File: src/rtl/dcache_line_ctrl.sv
// dcache_line_ctrl: line fill / victim writeback engine between the dcache
// miss logic and the memory bus. It drives the data bank's full-line write
// port (bank_mem_wren) and reads dirty victims through its full-line output.
// All outputs are registered and change only at the clock edge.
module dcache_line_ctrl #(
  parameter int unsigned MEM_TIMEOUT = 255
) (
  input  logic        clk,
  input  logic        rst,
  input  logic        miss_req,
  input  logic [14:0] miss_addr,
  input  logic [1:0]  victim_way,
  input  logic        victim_dirty,
  input  logic [8:0]  victim_tag,
  output logic        miss_ack,
  output logic        busy,
  output logic        err_way,
  output logic        err_timeout,
  output logic [14:0] bank_addr,
  output logic [1:0]  bank_way,
  output logic        bank_rden,
  output logic        bank_mem_wren,
  output logic [63:0] bank_wrdata,
  input  logic [63:0] bank_line,
  output logic        mem_req,
  output logic        mem_we,
  output logic [14:0] mem_addr,
  output logic [63:0] mem_wdata,
  input  logic        mem_gnt,
  input  logic        mem_rvalid,
  input  logic [63:0] mem_rdata
);

  typedef enum logic [2:0] {
    S_IDLE,
    S_EVICT_RD,
    S_WB_REQ,
    S_FILL_REQ,
    S_FILL_WAIT,
    S_INSTALL,
    S_DONE
  } state_t;

  // Last count value allowed in a wait state; reaching it aborts the miss.
  localparam logic [7:0] TO_LAST = 8'(MEM_TIMEOUT - 1);

  state_t      r_state;
  logic [11:0] r_line;        // miss line address (tag + index)
  logic [8:0]  r_vtag;        // victim tag
  logic [7:0]  r_cnt;         // cycles spent in the current memory-wait state
  logic        r_miss_ack;
  logic        r_busy;
  logic        r_err_way;
  logic        r_err_timeout;
  logic [14:0] r_bank_addr;
  logic [1:0]  r_bank_way;
  logic        r_bank_rden;
  logic        r_bank_mem_wren;
  logic [63:0] r_bank_wrdata;
  logic        r_mem_req;
  logic        r_mem_we;
  logic [14:0] r_mem_addr;
  logic [63:0] r_mem_wdata;   // doubles as the writeback buffer

  logic [14:0] w_vline;
  logic [14:0] w_fline;
  logic        w_unused;

  assign w_vline  = {r_vtag, r_line[2:0], 3'b000};
  assign w_fline  = {r_line, 3'b000};
  // Byte offset within the line is irrelevant to a line engine.
  assign w_unused = ^miss_addr[2:0];

  // Miss FSM with registered Moore outputs and the memory-wait watchdog.
  always_ff @(posedge clk) begin
    if (rst) begin
      r_state         <= S_IDLE;
      r_line          <= '0;
      r_vtag          <= '0;
      r_cnt           <= '0;
      r_miss_ack      <= 1'b0;
      r_busy          <= 1'b0;
      r_err_way       <= 1'b0;
      r_err_timeout   <= 1'b0;
      r_bank_addr     <= '0;
      r_bank_way      <= '0;
      r_bank_rden     <= 1'b0;
      r_bank_mem_wren <= 1'b0;
      r_bank_wrdata   <= '0;
      r_mem_req       <= 1'b0;
      r_mem_we        <= 1'b0;
      r_mem_addr      <= '0;
      r_mem_wdata     <= '0;
    end else begin
      r_miss_ack      <= 1'b0;
      r_err_way       <= 1'b0;
      r_bank_rden     <= 1'b0;
      r_bank_mem_wren <= 1'b0;
      case (r_state)
        S_IDLE: begin
          if (miss_req) begin
            if (victim_way == 2'd3) begin
              r_err_way <= 1'b1;
            end else begin
              r_line     <= miss_addr[14:3];
              r_vtag     <= victim_tag;
              r_bank_way <= victim_way;
              r_busy     <= 1'b1;
              if (victim_dirty) begin
                r_state     <= S_EVICT_RD;
                r_bank_addr <= {victim_tag, miss_addr[5:3], 3'b000};
                r_bank_rden <= 1'b1;
              end else begin
                r_state    <= S_FILL_REQ;
                r_mem_req  <= 1'b1;
                r_mem_we   <= 1'b0;
                r_mem_addr <= {miss_addr[14:3], 3'b000};
                r_cnt      <= '0;
              end
            end
          end
        end
        S_EVICT_RD: begin
          r_mem_wdata <= bank_line;
          r_state     <= S_WB_REQ;
          r_mem_req   <= 1'b1;
          r_mem_we    <= 1'b1;
          r_mem_addr  <= w_vline;
          r_cnt       <= '0;
        end
        S_WB_REQ: begin
          if (mem_gnt) begin
            r_state    <= S_FILL_REQ;
            r_mem_we   <= 1'b0;
            r_mem_addr <= w_fline;
            r_cnt      <= '0;
          end else if (r_cnt == TO_LAST) begin
            r_state       <= S_IDLE;
            r_err_timeout <= 1'b1;
            r_mem_req     <= 1'b0;
            r_mem_we      <= 1'b0;
            r_busy        <= 1'b0;
          end else begin
            r_cnt <= r_cnt + 8'd1;
          end
        end
        S_FILL_REQ: begin
          if (mem_gnt) begin
            r_mem_req <= 1'b0;
            // Data may ride along with the grant; then the wait state is skipped.
            if (mem_rvalid) begin
              r_bank_wrdata   <= mem_rdata;
              r_bank_addr     <= w_fline;
              r_bank_mem_wren <= 1'b1;
              r_state         <= S_INSTALL;
            end else begin
              r_state <= S_FILL_WAIT;
              r_cnt   <= '0;
            end
          end else if (r_cnt == TO_LAST) begin
            r_state       <= S_IDLE;
            r_err_timeout <= 1'b1;
            r_mem_req     <= 1'b0;
            r_busy        <= 1'b0;
          end else begin
            r_cnt <= r_cnt + 8'd1;
          end
        end
        S_FILL_WAIT: begin
          if (mem_rvalid) begin
            r_bank_wrdata   <= mem_rdata;
            r_bank_addr     <= w_fline;
            r_bank_mem_wren <= 1'b1;
            r_state         <= S_INSTALL;
          end else if (r_cnt == TO_LAST) begin
            r_state       <= S_IDLE;
            r_err_timeout <= 1'b1;
            r_busy        <= 1'b0;
          end else begin
            r_cnt <= r_cnt + 8'd1;
          end
        end
        S_INSTALL: begin
          r_state    <= S_DONE;
          r_miss_ack <= 1'b1;
        end
        S_DONE: begin
          r_state <= S_IDLE;
          r_busy  <= 1'b0;
        end
        default: begin
          r_state   <= S_IDLE;
          r_busy    <= 1'b0;
          r_mem_req <= 1'b0;
        end
      endcase
    end
  end

  assign miss_ack      = r_miss_ack;
  assign busy          = r_busy;
  assign err_way       = r_err_way;
  assign err_timeout   = r_err_timeout;
  assign bank_addr     = r_bank_addr;
  assign bank_way      = r_bank_way;
  assign bank_rden     = r_bank_rden;
  assign bank_mem_wren = r_bank_mem_wren;
  assign bank_wrdata   = r_bank_wrdata;
  assign mem_req       = r_mem_req;
  assign mem_we        = r_mem_we;
  assign mem_addr      = r_mem_addr;
  assign mem_wdata     = r_mem_wdata;

endmodule

File: config.mk
export PLATFORM = asap7
export DESIGN_NAME = dcache_line_ctrl
export DESIGN_NICKNAME = d
export VERILOG_FILES = /design/src/rtl/dcache_line_ctrl.sv
export SDC_FILE = /design/constraint.sdc
export NUM_CORES = 1
export LEC_CHECK = 0
export BUFFER_PORTS_ARGS = -buffer_cell BUFx4_ASAP7_75t_R
export CAP_MARGIN = 20
export CORE_MARGIN = 2
export CORE_UTILIZATION = 32
export CORNER = BC
export CTS_CLUSTER_SIZE = 12
export DETAILED_ROUTE_END_ITERATION = 7
export GPL_TIMING_DRIVEN = 0
export PLACE_DENSITY = 0.61
export REMOVE_ABC_BUFFERS = 1
export SYNTH_ARGS = -nofsm -noshare
export SYNTH_HDL_FRONTEND = slang
export SYNTH_SLANG_ARGS = --single-unit
File: constraint.sdc
# times in ps, capacitances in fF
create_clock -name clk -period 425 [get_ports clk]
set_input_delay 85 -clock clk [delete_from_list [all_inputs] [get_ports clk]]
set_output_delay 85 -clock clk [all_outputs]
set_load 2 [all_outputs]
File: asap7_excerpts/config.mk
# Excerpt of asap7/config.mk
# A value set with ?= is a default, which the design's own settings replace.
export DONT_USE_CELLS          = *x1p*_ASAP7* *xp*_ASAP7*
export DONT_USE_CELLS          += SDF* ICG*
export IO_PLACER_H             ?= M4
export IO_PLACER_V             ?= M5
export PLACE_DENSITY ?= 0.60
export MIN_ROUTING_LAYER       ?= M2
export MIN_CLK_ROUTING_LAYER   ?= M4
export MAX_ROUTING_LAYER       ?= M7
File: asap7_excerpts/tech.lef
# Excerpt of asap7/lef/asap7_tech_1x_201209.lef
LAYER M2
  TYPE ROUTING ;
  DIRECTION HORIZONTAL ;
  WIDTH 0.018 ;
  PITCH 0.045 0.036 ;
END M2
LAYER M3
  TYPE ROUTING ;
  DIRECTION VERTICAL ;
  PITCH 0.036 ;
  WIDTH 0.018 ;
END M3
LAYER M4
  TYPE ROUTING ;
  DIRECTION HORIZONTAL ;
  PITCH 0.048 ;
  WIDTH 0.024 ;
END M4
LAYER M5
  TYPE ROUTING ;
  DIRECTION VERTICAL ;
  PITCH 0.048 ;
  WIDTH 0.024 ;
END M5
LAYER M6
  TYPE ROUTING ;
  DIRECTION HORIZONTAL ;
  PITCH 0.064 ;
  WIDTH 0.032 ;
END M6
LAYER M7
  TYPE ROUTING ;
  DIRECTION VERTICAL ;
  PITCH 0.064 ;
  WIDTH 0.032 ;
  TYPE ROUTING ;
  DIRECTION VERTICAL ;
END M7
# Excerpt of asap7/lef/asap7sc7p5t_28_R_1x_220121a.lef
SITE asap7sc7p5t
  CLASS CORE ;
  SIZE 0.054 BY 0.270 ;
END asap7sc7p5t
File: asap7_excerpts/setRC.tcl
# Excerpt of asap7/setRC.tcl
# Resistance in kohm and capacitance in fF, per um of wire. Final timing uses extracted values instead.
set_layer_rc -layer M2 -resistance 4.62311E-02 -capacitance 1.84542E-01
set_layer_rc -layer M3 -resistance 3.63251E-02 -capacitance 1.53955E-01
set_layer_rc -layer M4 -resistance 2.03083E-02 -capacitance 1.89434E-01
set_layer_rc -layer M5 -resistance 1.93005E-02 -capacitance 1.71593E-01
set_layer_rc -layer M6 -resistance 1.18619E-02 -capacitance 1.76146E-01
set_layer_rc -layer M7 -resistance 1.25311E-02 -capacitance 1.47030E-01
set_wire_rc -signal -resistance 3.23151E-02 -capacitance 1.73323E-01
set_wire_rc -clock -resistance 5.13971E-02 -capacitance 1.44549E-01
File: asap7_excerpts/cells.lib
/* Parts of the Liberty data used for synthesis and timing (excerpt, values as in the source). It
   holds, for a selection of cell families, the type with the most total area after synthesis of run
   1. Some cells of the worst setup path after synthesis of run 1 are included. Delay tables are
   given for some arcs of that path, cut to the rows and columns near its slews and loads. Where
   several tables fit an arc's edges, the slowest sets its delay; tables that set no delay on this
   path are left out. The other tables are samples, cut to their first index points. All files have
   the units and conditions of the first. Other cells, attributes and tables are omitted. */
/* asap7/lib/NLDM/asap7sc7p5t_AO_RVT_FF_nldm_211120.lib.gz */
library (asap7sc7p5t_AO_RVT_FF_nldm_211120) {
  delay_model : table_lookup;
  capacitive_load_unit (1,ff);
  leakage_power_unit : "1pW";
  time_unit : "1ps";
  voltage_unit : "1V";
  nom_temperature : 0;
  nom_voltage : 0.77;
  operating_conditions (PVT_0P77V_0C) {
    process : 1;
    temperature : 0;
    voltage : 0.77;
  }
  lu_table_template (delay_template_7x7_x1) {
    variable_1 : input_net_transition;
    variable_2 : total_output_net_capacitance;
  }
  cell (AO21x1_ASAP7_75t_R) {
    area : 0.08748;
    pin (Y) {
      direction : output;
      function : "(A1 * A2) + (B)";
      timing () {
        related_pin : "B";
        timing_sense : positive_unate;
        timing_type : combinational;
        when : "(!A1 * A2)";
        cell_rise (delay_template_7x7_x1) {
          index_1 ("10, 20");
          index_2 ("0.72, 1.44");
          values ( \
            "11.8318, 13.9384", \
            "13.9533, 16.1035" \
          );
        }
      }
    }
    pin (A1) {
      direction : input;
      capacitance : 0.620008;
    }
    pin (A2) {
      direction : input;
      capacitance : 0.634173;
    }
    pin (B) {
      direction : input;
      capacitance : 0.634463;
    }
  }
  cell (AOI211x1_ASAP7_75t_R) {
    area : 0.17496;
    pin (Y) {
      direction : output;
      function : "(!A1 * !B * !C) + (!A2 * !B * !C)";
      timing () {
        related_pin : "B";
        timing_sense : negative_unate;
        timing_type : combinational;
        when : "(!A1 * A2 * !C)";
        cell_rise (delay_template_7x7_x1) {
          index_1 ("10, 20");
          index_2 ("1.44, 2.88, 5.76");
          values ( \
            "13.2972, 18.8207, 29.7336", \
            "15.5187, 21.1629, 32.1186" \
          );
        }
      }
    }
    pin (A1) {
      direction : input;
      capacitance : 0.91577;
    }
    pin (A2) {
      direction : input;
      capacitance : 0.997;
    }
    pin (B) {
      direction : input;
      capacitance : 0.975073;
    }
    pin (C) {
      direction : input;
      capacitance : 1.05968;
    }
  }
}
/* asap7/lib/NLDM/asap7sc7p5t_INVBUF_RVT_FF_nldm_220122.lib.gz */
library (asap7sc7p5t_INVBUF_RVT_FF_nldm_211120) {
  lu_table_template (delay_template_7x7_x1) {
    variable_1 : input_net_transition;
    variable_2 : total_output_net_capacitance;
  }
  cell (BUFx2_ASAP7_75t_R) {
    area : 0.0729;
    pin (Y) {
      direction : output;
      function : "A";
      timing () {
        related_pin : "A";
        timing_sense : positive_unate;
        timing_type : combinational;
        cell_rise (delay_template_7x7_x1) {
          index_1 ("20, 40, 80");
          index_2 ("2.88, 5.76");
          values ( \
            "19.4002, 23.4934", \
            "23.184, 27.2907", \
            "28.1015, 32.3042" \
          );
        }
      }
    }
    pin (A) {
      direction : input;
      capacitance : 0.577042;
    }
  }
}
/* asap7/lib/NLDM/asap7sc7p5t_OA_RVT_FF_nldm_211120.lib.gz */
library (asap7sc7p5t_OA_RVT_FF_nldm_211120) {
  lu_table_template (delay_template_7x7_x1) {
    variable_1 : input_net_transition;
    variable_2 : total_output_net_capacitance;
  }
  cell (OA211x2_ASAP7_75t_R) {
    area : 0.11664;
    leakage_power () {
      value : 109.87;
    }
    pin (Y) {
      direction : output;
      function : "(A1 * B * C) + (A2 * B * C)";
    }
    pin (A1) {
      direction : input;
      capacitance : 0.541166;
    }
    pin (A2) {
      direction : input;
      capacitance : 0.570419;
    }
    pin (B) {
      direction : input;
      capacitance : 0.437017;
    }
    pin (C) {
      direction : input;
      capacitance : 0.447261;
    }
  }
  cell (OA21x2_ASAP7_75t_R) {
    area : 0.10206;
    pin (Y) {
      direction : output;
      function : "(A1 * B) + (A2 * B)";
      timing () {
        related_pin : "A2";
        timing_sense : positive_unate;
        timing_type : combinational;
        cell_fall (delay_template_7x7_x1) {
          index_1 ("5, 10, 20, 40");
          index_2 ("2.88, 5.76");
          values ( \
            "19.3758, 23.4994", \
            "20.7219, 24.8418", \
            "23.7336, 27.8441", \
            "28.526, 32.736" \
          );
        }
      }
    }
    pin (A1) {
      direction : input;
      capacitance : 0.618357;
    }
    pin (A2) {
      direction : input;
      capacitance : 0.64849;
    }
    pin (B) {
      direction : input;
      capacitance : 0.636321;
    }
  }
}
/* asap7/lib/NLDM/asap7sc7p5t_SIMPLE_RVT_FF_nldm_211120.lib.gz */
library (asap7sc7p5t_SIMPLE_RVT_FF_nldm_250407) {
  lu_table_template (delay_template_7x7) {
    variable_1 : input_net_transition;
    variable_2 : total_output_net_capacitance;
  }
  cell (AND2x2_ASAP7_75t_R) {
    area : 0.08748;
    pin (Y) {
      direction : output;
      function : "(A * B)";
      timing () {
        related_pin : "A";
        timing_sense : positive_unate;
        timing_type : combinational;
        cell_fall (delay_template_7x7) {
          index_1 ("5, 10");
          index_2 ("2.88, 5.76, 11.52");
          values ( \
            "17.0451, 20.8803, 27.86", \
            "18.7461, 22.5859, 29.5735" \
          );
        }
      }
    }
    pin (A) {
      direction : input;
      capacitance : 0.565527;
    }
    pin (B) {
      direction : input;
      capacitance : 0.577011;
    }
  }
  cell (AND5x1_ASAP7_75t_R) {
    area : 0.11664;
    pin (Y) {
      direction : output;
      function : "(A * B * C * D * E)";
      timing () {
        related_pin : "B";
        timing_sense : positive_unate;
        timing_type : combinational;
        cell_rise (delay_template_7x7) {
          index_1 ("10, 20, 40");
          index_2 ("5.76, 11.52, 23.04");
          values ( \
            "41.4794, 57.4004, 87.861", \
            "43.4719, 59.4063, 89.8932", \
            "47.1312, 63.1326, 93.6301" \
          );
        }
      }
    }
    pin (A) {
      direction : input;
      capacitance : 0.565781;
    }
    pin (B) {
      direction : input;
      capacitance : 0.521039;
    }
    pin (C) {
      direction : input;
      capacitance : 0.519626;
    }
    pin (D) {
      direction : input;
      capacitance : 0.519304;
    }
    pin (E) {
      direction : input;
      capacitance : 0.560405;
    }
  }
  cell (OR2x2_ASAP7_75t_R) {
    area : 0.08748;
    cell_leakage_power : 106.799;
    leakage_power () {
      value : 106.799;
    }
    pin (Y) {
      direction : output;
      function : "(A) + (B)";
    }
    pin (A) {
      direction : input;
      capacitance : 0.574119;
    }
    pin (B) {
      direction : input;
      capacitance : 0.572042;
    }
  }
}
/* asap7/lib/NLDM/asap7sc7p5t_SEQ_RVT_FF_nldm_220123.lib */
library (asap7sc7p5t_SEQ_RVT_FF_nldm_220123) {
  power_lut_template (passive_power_template_7x1) {
    variable_1 : input_transition_time;
  }
  cell (DFFHQNx1_ASAP7_75t_R) {
    area : 0.2916;
    leakage_power () {
      value : 150.698;
    }
    pin (QN) {
      direction : output;
      function : "IQN";
    }
    pin (CLK) {
      direction : input;
      capacitance : 0.52201;
      internal_power () {
        when : "(!D * !QN)";
        fall_power (passive_power_template_7x1) {
          index_1 ("5, 10");
          values ( \
            "0.729938, 0.724046" \
          );
        }
      }
    }
    pin (D) {
      direction : input;
      capacitance : 0.62135;
    }
    ff (IQN,IQNN) {
      clocked_on : "CLK";
      next_state : "!D";
    }
  }
}
# Yosys cells after proc, flatten, opt, wreduce, memory -nomap -nowiden
# Index checks and enable logic that the tools add are counted.
dict set report word_totals {
  reg_bits 200
  latchBits 0
  ramBits 0
  rom_bits 0
  inputBits 160
  output_inout_bits 168
  word_cells 124
  memories 0
}
dict set report classes {
  addsub 1
  multipliers 0
  div_mod_pow 0
  n_lt_le_gt_ge 0
  n_eq_ne 19
  shift 0
  n_mux 61
  bitwise 5
  n_reduce_logical 21
}
# operator count
set ops {}
lappend ops {{15-bit two-way mux} 9}
lappend ops {{64-bit two-way mux} 2}
lappend ops {{64-bit case mux with 2 select lines} 1}
lappend ops {{15-bit case mux with 3 select lines} 2}
lappend ops {{8-bit two-way mux} 8}
lappend ops {{8-bit case mux with 5 select lines} 1}
lappend ops {{1-bit two-way mux} 25}
lappend ops {{5-bit AND reduction} 5}
lappend ops {{3-bit two-way mux} 6}
lappend ops {{2-bit inequality test (second input constant)} 9}
lappend ops {{3-bit case mux with 6 select lines} 1}
lappend ops {{3-bit equality test (second input constant)} 3}
lappend ops {{8-bit by 1-bit adder with 8-bit output (second input constant)} 1}
lappend ops {{8-bit equality test (second input constant)} 1}
lappend ops {{3-bit by 2-bit equality test with 1-bit output (second input constant)} 2}
lappend ops {{3-bit inequality test (second input constant)} 2}
lappend ops {{3-bit AND reduction} 2}
lappend ops {{6-bit AND reduction} 1}
lappend ops {{3-bit nonzero test} 2}
lappend ops {{3-bit OR reduction} 2}
lappend ops {{1-bit NOT} 5}
lappend ops {{1-bit case mux with 5 select lines} 1}
lappend ops {{5-bit nonzero test} 1}
lappend ops {{1-bit case mux with 2 select lines} 2}
lappend ops {{10 further kinds} 13}

# Depth between registers and ports, before layout
# Gate-level depths: netlist of run 1.
dict set report logic_depth {
  word_depth 4
  ltp_mapped 8
  mapped_depth_nobuf 5
}

# Worst setup path before layout of run 1
# Ideal clock, no wire load.
dict set report synth_timing {
  path_kind {input -> register}
  start {in victim_way[1]}
  end {reg r_bank_addr[10] (netlist: bank_addr[10])}
  setup_time_ps 15.2
  t_arrival_ps 207.6
  setup_slack_ps 202.2
  cell_stages 6
  path_buffers 1
  path_cell_list {AND2x2 > OA21x2 > AOI211x1 > BUFx2 > AND5x1 > AO21x1}
}
dict set report synth_via {
  elab_chain_cells 3
}
# element line_no
set synth_rtl {}
lappend synth_rtl {{start: declaration} 12} ;# input logic [1:0] victim_way,
lappend synth_rtl {{2-bit equality test} 102} ;# if (victim_way == 2'd3) begin
lappend synth_rtl {{2-bit inequality test (no line)} --}
lappend synth_rtl {{5-bit AND reduction (no line)} --}
lappend synth_rtl {{end signal: assignment} 111} ;# r_bank_addr <= {victim_tag, miss_addr[5:3], 3'b000};
lappend synth_rtl {{end signal: assignment} 153} ;# r_bank_addr <= w_fline;
lappend synth_rtl {{end signal: assignment} 172} ;# r_bank_addr <= w_fline;
lappend synth_rtl {{end: declaration} 55} ;# logic [14:0] r_bank_addr;
# Every way passes these cells.
# A chain may end at the register's enable or synchronous reset.

# Worst setup path after layout of run 1
dict set report layout_timing {
  start {reg r_state[2]}
  end {reg r_bank_wrdata[11] (netlist: bank_wrdata[11])}
}
dict set report layout_via {
  elab_chain_cells 3
  word_cells_on_any_way 6
  classes_between {3 x eq/ne; 1 x mux; 2 x reduce/logical}
}
# element line_no
set layout_rtl {}
lappend layout_rtl {{start: declaration} 47} ;# state_t r_state;
lappend layout_rtl {{start signal: assignment} 77} ;# r_state <= S_IDLE;
lappend layout_rtl {{start signal: assignment} 110} ;# r_state <= S_EVICT_RD;
lappend layout_rtl {{start signal: assignment} 114} ;# r_state <= S_FILL_REQ;
lappend layout_rtl {{3-bit by 2-bit equality test with 1-bit output or 3-bit equality test (tied branches)} 99} ;# case (r_state)
lappend layout_rtl {{2-bit inequality test (no line) or 2-bit nonzero test (tied branches)} --}
lappend layout_rtl {{2-bit AND reduction (no line)} --}
lappend layout_rtl {{end signal: assignment} 152} ;# r_bank_wrdata <= mem_rdata;
lappend layout_rtl {{end signal: assignment} 171} ;# r_bank_wrdata <= mem_rdata;
lappend layout_rtl {{end: declaration} 59} ;# logic [63:0] r_bank_wrdata;
# Several ways; a longest one is shown, not always the timed one.

# Cells and area after synthesis of run 1, for the excerpt's cell types
# cell count area_um2
set synth_cell_usage {}
lappend synth_cell_usage {DFFHQNx1 194 56.570}
lappend synth_cell_usage {OA211x2 156 18.196}
lappend synth_cell_usage {OR2x2 128 11.197}
lappend synth_cell_usage {BUFx2 69 5.030}
lappend synth_cell_usage {AO21x1 18 1.575}
lappend synth_cell_usage {AND5x1 12 1.400}
lappend synth_cell_usage {OA21x2 12 1.225}
lappend synth_cell_usage {AND2x2 13 1.137}
lappend synth_cell_usage {AOI211x1 5 0.875}
lappend synth_cell_usage {{types not in the excerpt (27)} 373 27.789}
lappend synth_cell_usage {{all cells} 980 124.994}

# Cell delays on the worst setup path before layout of run 1
# Ideal clock, no wire load.
dict set report synth_path_start {
  path_kind {input -> register}
  input_arrival_ps 85.0
}
# cell pins edge_in_out input_transition_ps fanout output_load_fF arc_delay_ps
set synth_path_arcs {}
lappend synth_path_arcs {AND2x2 {A -> Y} {fall -> fall} 0.0 4 3.05 15.6}
lappend synth_path_arcs {OA21x2 {A2 -> Y} {fall -> fall} 11.1 4 3.78 22.3}
lappend synth_path_arcs {AOI211x1 {B -> Y} {fall -> rise} 13.8 4 2.70 19.0}
lappend synth_path_arcs {BUFx2 {A -> Y} {rise -> rise} 30.5 10 5.21 24.7}
lappend synth_path_arcs {AND5x1 {B -> Y} {rise -> rise} 18.9 1 0.63 29.1}
lappend synth_path_arcs {AO21x1 {B -> Y} {rise -> rise} 11.8 1 0.62 11.9}
dict set report synth_path_end {
  t_arrival_ps 207.6
  required_time_ps 409.8
  setup_slack_ps 202.2
}

==> impl_metrics.json, run 1 <==
{
  "outcome": "finished, final reports clean",
  "cts-root-buf": "BUFx4",
  "path_max_fanout": 72,
  "hold_viol_final": 0,
  "power_mw": 2.11,
  "synthArstFlopShare_pct": 0,
  "dr.pass1.iters": 4,
  "slew_headroom_pct": 18.1,
  "dp_hpwl_um": 2560,
  "final_common_cell": "BUFx4",
  "drt-total-wl_um": 3440,
  "place_congestion": 0.557,
  "area_growth_syn_to_layout_pct": 31.1,
  "grt_pass1_wl_um": 5140,
  "wire_per_inst_um": 2.45,
  "intPower_mw": 1.53,
  "worstSetupEndpointType": "register",
  "cts.repair.resized": 0,
  "ys.flop_type": "DFFHQNx1",
  "fin_nets": 1411,
  "worstPathArrival_ps": 444,
  "pwr-share-clk_pct": 29.8,
  "finClkSkew_ps": 5.80,
  "yosys_register_bits": 194,
  "slowest_delay_ps": 97,
  "p_sw_uw": 588,
  "crit_required_ps": 490,
  "avgSynthCellArea_um2": 0.128,
  "grt_max_degree": 73,
  "tightestPinTransition_ps": 262,
  "cts_buffer_depth": 2,
  "cts_sinks": 194,
  "drc": 0,
  "comb_power_share_pct": 28.9,
  "cp-start-kind": "register",
  "synth_area_um2": 125,
  "via_per_inst": 6.72,
  "timing.final.crit_share_pct": 89.3,
  "final_design_area_no_fill_um2": 164,
  "cp_cell_sequence": "INVx2 -> AND2x2 -> OA21x2 -> OA211x2",
  "max_freq_ghz": 2.63,
  "layout_common_cells": "BUFx4 (319), DFFHQNx1 (194), INVx1 (188)",
  "groute.usage.overall_pct": 7.29,
  "netlist_instances": 980,
  "synth_seq_area_share_pct": 45.3,
  "num_vias": 9456,
  "report.final.slew_viol_count": 0,
  "slowest_stage": "DFFHQNx1",
  "power_switching_share_pct": 27.8,
  "grt_overflow_total": 0,
  "fillCellCount": 1889,
  "diodes": 0,
  "ant_nets": 0,
  "portBuffers": 318,
  "path_class": "reg -> reg",
  "rsz0062_at_grt": "false",
  "drive_gt1_share_pct": 54.0,
  "io_pins": 328,
  "setup_violations": 0,
  "cts_buffers": 17,
  "post-cts-setup-buffers": 0,
  "hold_path_class": "in -> reg",
  "core_um2": 383,
  "row_count": 72,
  "dieArea_um2": 565,
  "power_frac_seq_pct": 41.3,
  "yosysUniqueCellTypes": 36,
  "dpl_cell_area_um2": 158,
  "cts_tree": "built",
  "synth_warnings": 1,
  "clkSlewWorstSetupHoldPaths_ps": 17,
  "drt-initial-drc-count": 288,
  "cts_max_level": 4,
  "insertion_delay_ps": 67,
  "finalSetupTns_ps": 0,
  "fp.dieH_um": 23.8,
  "post-route-min-period_ps": 380,
  "fp.dieW_um": 23.8,
  "power_density_mw_per_mm2": 12900,
  "maxCapViolCount": 0,
  "cts_hold_buffers": 0,
  "ir_worst_vdd_uv": 3020,
  "first_global_vias": 8930,
  "power_leakage_nw": 117,
  "initial_core_util_pct": 32.6
}
metrics by stage:
step | util [%] | setup slack, ps | instances | hold slack, ps
after floorplan | - | -18.6 | 904 | 38.7
after global placement | 40.6 | -171 | 1366 | 40.3
after detailed placement | 41.2 | 40.3 | 1376 | 40.3
after CTS | 42.8 | 40.7 | 1408 | 32.4
after global routing | 42.8 | 29.9 | 1408 | 29.3
final | 42.8 | 45.3 | 1408 | 35.6
layout make-up:
cell class / instances / area, µm² / share of cell area [%]
clock inverter: 7 / 0.656 / 0.400
multi-input combinational: 513 / 53.6 / 32.7
inverter: 191 / 8.41 / 5.13
clock buffer: 25 / 5.21 / 3.18
sequential: 194 / 56.6 / 34.5
tie: 6 / 0.262 / 0.160
timing repair buffer: 328 / 35.1 / 21.4
tap: 144 / 4.20 / 2.56
Yosys cell counts, drive strengths merged, types with 3 or more instances:
| master | number | area, µm² |
|---|---|---|
| OR3 | 24 | 2.11 |
| OA211 | 156 | 18.2 |
| AND3 | 13 | 1.15 |
| BUF | 81 | 6.46 |
| INV | 191 | 8.37 |
| AND2 | 13 | 1.14 |
| AO22 | 10 | 1.31 |
| AO21 | 19 | 1.68 |
| NOR2 | 20 | 1.81 |
| OR4 | 5 | 0.510 |
| AO32 | 5 | 0.583 |
| AO221 | 9 | 1.31 |
| OAI21 | 16 | 1.87 |
| AO31 | 3 | 0.700 |
| AOI211 | 5 | 0.875 |
| NAND2 | 40 | 3.50 |
| AND5 | 12 | 1.40 |
| AOI21 | 11 | 1.28 |
| OR2 | 128 | 11.2 |
| DFFHQN | 194 | 56.6 |
| OA21 | 12 | 1.22 |
| AND4 | 4 | 0.408 |
power groups by stage:
stage               Clock, mW  Sequential (mW)  Combinational [mW]
finish                  0.629            0.874               0.611
global placement            0            0.898               0.627
CTS                     0.640            0.875               0.618
detailed placement          0            0.898               0.616
global route            0.661            0.877               0.643
floorplan                   0            0.893               0.383
final timing paths:
| kind | to | cells after the start | startpoint | slack (ps) |
|---|---|---|---|---|
| worst max register to register | bank_wrdata[11] | 4 | r_state[2] | 45 |
| worst min-delay path | mem_wdata[3] | 2 | bank_line[3] | 36 |
| worst max-delay path | bank_wrdata[11] | 4 | r_state[2] | 45 |
| worst min register to register | mem_addr[4] | 1 | mem_addr[4] | 40 |
sequential cells by signal, indices dropped and copies added (netlist names), 3 cells and up:
signal       count
bank_wrdata     64
mem_wdata       64
bank_addr       12
mem_addr        12
r_line          12
r_vtag           9
r_cnt            8
r_state          3
metal layers:
metal	GRT usage [%]	vias to the layer above	wire length, µm
M5	5.21	0	398
M1	-	3768	-
M3	12.2	604	1380
M4	5.18	243	471
M6	0	0	0
M7	0	-	0
M2	14.0	4841	1190
logic make-up (layout without fill, tap and decap cells):
| logic type | count (synthesis) | in the layout | synth area share [%] |
|---|---|---|---|
| AO/OA/AOI/OAI | 249 | 249 | 23.7 |
| buffers and inverters | 272 | 551 | 11.9 |
| other | 1 | 6 | 0.0350 |
| AND/OR/NAND/NOR | 264 | 264 | 19.2 |
| flip-flops | 194 | 194 | 45.3 |
critical path, delay by kind of cell (launching register included):
family / cells / cell delay (ps)
and+or+nand+nor: 1 / 61
AOI/OAI and AO/OA: 2 / 126
DFF: 1 / 97
buffers and inverters: 1 / 30
Power figures use the tool's default switching activity.
==> run 2, diff against run 1 <==
CORE_UTILIZATION = 55   (was 32)
PLACE_DENSITY = 0.91   (was 0.61)
==> run 2 against run 1 <==
Compared with the run above: die area fell by 36%; routed wire length is 7.0% lower; global-route usage rose by 3.1 points; final cell count fell by 2.4%; sequential power about the same.
==> impl_metrics.json, run 2 (synthesis gave the netlist of run 1 again) <==
{
  "row_count": 55,
  "worstSetupEndpointType": "register",
  "outcome": "finished, final reports clean",
  "power_mw": 2.09,
  "cts_tree": "built",
  "finClkSkew_ps": 3.47,
  "ir_worst_vdd_uv": 5460,
  "cts-root-buf": "BUFx4",
  "initial_core_util_pct": 56.1,
  "r2r_cells": 8,
  "power_density_mw_per_mm2": 12800,
  "dr.pass1.iters": 4,
  "via_per_inst": 6.99,
  "holdWs_ps": 39.9,
  "first_global_vias": 9242,
  "fp.dieH_um": 19.1,
  "cts_buffers": 17,
  "num_vias": 9610,
  "path_max_fanout": 34,
  "maxCapViolCount": 0,
  "hold_path_class": "in -> reg",
  "post-cts-setup-buffers": 0,
  "path_class": "reg -> reg",
  "dieArea_um2": 364,
  "insertion_delay_ps": 62,
  "drt-initial-drc-count": 246,
  "setup_violations": 0,
  "cts_hold_buffers": 0,
  "drive_gt1_share_pct": 54.0,
  "worstPathArrival_ps": 433,
  "area_growth_syn_to_layout_pct": 30.6,
  "grt_max_degree": 90,
  "critPathCapture": "bank_wrdata[35]",
  "crit_family": "buffers and inverters",
  "cts_max_level": 4,
  "ant_nets": 0,
  "final_design_area_no_fill_um2": 163,
  "rsz0062_at_grt": "false",
  "groute.usage.overall_pct": 10.4,
  "clkSlewWorstSetupHoldPaths_ps": 15,
  "crit_start": "r_state[2]",
  "hp-start": "victim_dirty",
  "cts_buffer_depth": 2,
  "cts.repair.resized": 0,
  "dp_hpwl_um": 2440,
  "fin_nets": 1411,
  "slowest_stage": "DFFHQNx1",
  "utilization_pct": 73.2,
  "io_pins": 328,
  "place_congestion": 0.583,
  "r2r-start": "r_state[2]",
  "drt-total-wl_um": 3200,
  "cp_num_buf_inv": 4,
  "core_um2": 223,
  "power_leakage_nw": 117,
  "wire_per_inst_um": 2.33,
  "hold_viol_final": 0,
  "grt_pass1_wl_um": 4860,
  "cp-start-kind": "register",
  "post-route-min-period_ps": 381,
  "worst-path-stages": 8,
  "tightestPinTransition_ps": 206,
  "diodes": 0,
  "slowest_delay_ps": 96,
  "dpl_cell_area_um2": 157,
  "report.final.slew_viol_count": 0,
  "slew_headroom_pct": 35.6,
  "grt_overflow_total": 0,
  "max_freq_ghz": 2.63,
  "layout_common_cells": "BUFx4 (319), DFFHQNx1 (194), INVx1 (188)",
  "r2r_end": "bank_wrdata[35]",
  "cp_cell_sequence": "INVx2 -> AND2x2 -> OAI21x1 -> BUFx12 -> BUFx10 -> BUFx12f -> OR2x2 -> OA211x2",
  "drc": 0,
  "crit_required_ps": 477,
  "fp.dieW_um": 19.1,
  "portBuffers": 318,
  "timing.final.crit_share_pct": 89.6,
  "final_common_cell": "BUFx4",
  "reg2reg_slack_ps": 44,
  "cts_sinks": 194
}
run 2: changes by cell type in the layout (fill, tap and decap cells not counted), sizes merged:
| cell | delta |
|---|---|
| INV | -2 |
| CKINVDC | +2 |
run 2: how the worst min path moves through the flow:
stage	cells after the start	slack (ps)	endpoint
finish	2	40	bank_rden
floorplan	1	39	r_cnt[5]
detailed placement	1	41	mem_addr[3]
CTS	2	39	err_way
global placement	1	40	mem_addr[5]
global route	2	36	bank_rden
run 2: report_power, final:
| part | switching [mW] | internal, mW | total, mW |
|---|---|---|---|
| Sequential | 0.0437 | 0.831 | 0.875 |
| Combinational | 0.273 | 0.337 | 0.610 |
| Clock | 0.265 | 0.342 | 0.607 |
run 2: cell type report:
cell class	count	area [µm²]
fill	1015	59.7
sequential	194	56.6
multi-input combinational	513	53.6
timing repair buffer	328	35.1
inverter	191	8.41
clock buffer	25	5.04
tap	110	3.21
clock inverter	7	1.08
tie	6	0.262
run 2: stage by stage:
stage	TNS [ps]	setup slack (ps)	cells
after floorplan	-1185	-18.6	904
after global placement	-23766	-144	1332
after detailed placement	0	48.0	1342
after CTS	0	48.2	1374
after global routing	0	35.2	1374
final	0	44.1	1374
run 2: routing by layer:
layer / part of all wire (%) / wire, µm / GRT usage (%)
M5: 9.8 / 315 / 6.04
M7: 0 / 0 / 0
M6: 0 / 0 / 0
M4: 16 / 523 / 8.20
M3: 43 / 1370 / 18.6
M2: 31 / 997 / 19.0
==> run 3, diff against run 2 <==
PLACE_DENSITY = unset   (was 0.91)
PLACE_DENSITY_LB_ADDON = 0.25   (was unset)
SLEW_MARGIN = 20   (was unset)
==> run 3 against run 2 <==
Compared with the run above: combinational power shrank 0.8%; die area is the same; final cell count shrank 0.22%; sequential share of layout area is essentially flat; largest cell class unchanged; critical path depth shrank 3; non-clock buffer count shrank 3; critical path type unchanged.
==> impl_metrics.json, run 3 (synthesis gave the netlist of run 1 again) <==
{
  "fillCellCount": 1133,
  "dp_cells": 1339,
  "cp-start-kind": "register",
  "place_congestion": 0.567,
  "diodes": 0,
  "wire_per_inst_um": 2.39,
  "cts_buffer_depth": 2,
  "dp_hpwl_um": 2450,
  "core_um2": 223,
  "drc": 0,
  "final_design_area_no_fill_um2": 163,
  "multi_input_area_um2": 53.6,
  "worstPathArrival_ps": 443,
  "cts-root-buf": "BUFx4",
  "final_common_cell": "BUFx4",
  "portBuffers": 318,
  "area_growth_syn_to_layout_pct": 30.7,
  "initial_core_util_pct": 56.1,
  "hold_viol_final": 0,
  "insertion_delay_ps": 64,
  "power_density_mw_per_mm2": 12800,
  "finClkSkew_ps": 4.87,
  "setup_violations": 0,
  "drt-initial-drc-count": 244,
  "path_class": "reg -> reg",
  "crit_required_ps": 474,
  "hold_path_class": "in -> reg",
  "utilization_pct": 73.3,
  "dpl_cell_area_um2": 156,
  "cts_buffers": 17,
  "cts_max_level": 4,
  "cts.repair.resized": 0,
  "grt_pass1_wl_um": 4920,
  "row_count": 55,
  "layout_common_cells": "BUFx4 (319), DFFHQNx1 (194), INVx1 (188)",
  "ant_nets": 0,
  "grt_overflow_total": 0,
  "cts_hold_buffers": 0,
  "report.final.slew_viol_count": 0,
  "fin_nets": 1408,
  "power_leakage_nw": 116,
  "seqCellArea_um2": 56.6,
  "stdcell_count": 1371,
  "post-route-min-period_ps": 393,
  "max_freq_ghz": 2.54,
  "clkSlewWorstSetupHoldPaths_ps": 16,
  "dieArea_um2": 364,
  "drt-total-wl_um": 3280,
  "dr.pass1.iters": 4,
  "io_pins": 328,
  "holdWs_ps": 39.4,
  "maxCapViolCount": 0,
  "first_global_vias": 9246,
  "num_vias": 9621,
  "timing.final.crit_share_pct": 92.6,
  "ir_worst_vdd_uv": 4920,
  "post-cts-setup-buffers": 0,
  "slew_headroom_pct": 36.7,
  "cts_tree": "built",
  "rsz0062_at_grt": "false",
  "path_max_fanout": 72,
  "via_per_inst": 7.02,
  "finalSetupTns_ps": 0,
  "worstSetupEndpointType": "register",
  "fp.dieH_um": 19.1,
  "groute.usage.overall_pct": 10.6,
  "drive_gt1_share_pct": 54.0,
  "fp.dieW_um": 19.1,
  "tightestPinTransition_ps": 203,
  "grt_max_degree": 78,
  "cts_sinks": 194,
  "outcome": "finished, final reports clean"
}
run 3: cell count changes in the layout (fill, tap and decap cells not counted), moves of 2 or more:
cell / previous run / this run
BUFx10: 17 / 19
BUFx12: 5 / 0
BUFx12f: 3 / 0
BUFx2: 3 / 1
CKINVDCx8: 0 / 3
INVx3: 4 / 2
INVx6: 1 / 3
OR3x1: 23 / 21
OR3x2: 1 / 3
run 3: power by group:
part | internal [mW] | switching, mW
sequential | 0.831 | 0.0437
clock | 0.316 | 0.301
combinational | 0.333 | 0.272
total | 1.48 | 0.617
run 3: cell type report:
class,count,area share [%]
Clock buffer,20,2.64
Clock inverter,12,1.61
Inverter,191,5.15
Multi-Input combinational cell,513,32.8
Sequential cell,194,34.6
Tap cell,110,1.96
Tie cell,6,0.161
Timing Repair Buffer,325,21.0
run 3: worst paths after layout:
kind	start	to	slack (ps)	cells after the start
worst min register to register	mem_addr[3]	mem_addr[3]	41	1
worst max register to register	r_state[2]	r_cnt[5]	32	5
worst max-delay path	r_state[2]	r_cnt[5]	32	5
worst min-delay path	miss_req	err_way	39	2
run 3: per-layer routing:
metal | wire [µm] | vias to the layer above | track usage [%]
M7 | 0 | - | 0
M4 | 551 | 239 | 8.75
M3 | 1330 | 711 | 18.0
M5 | 392 | 2 | 7.65
M2 | 1010 | 4907 | 18.8
M1 | - | 3762 | -
M6 | 0 | 0 | 0
run 3: metrics by stage:
| step | power [mW] | worst slack, ps |
|---|---|---|
| final | 2.10 | 31.6 |
| after global routing | 2.15 | 22.0 |
| after CTS | 2.10 | 42.1 |
| after detailed placement | 1.50 | 38.1 |
| after global placement | 1.51 | -145 |
| after floorplan | 1.28 | -18.6 |
run 3: worst max-delay path: stages, from the launching register on:
cell,delay (ps)
DFFHQNx1,96
INVx2,29
AND2x2,56
OA21x2,85
OR4x1,56
AOI211x1,12
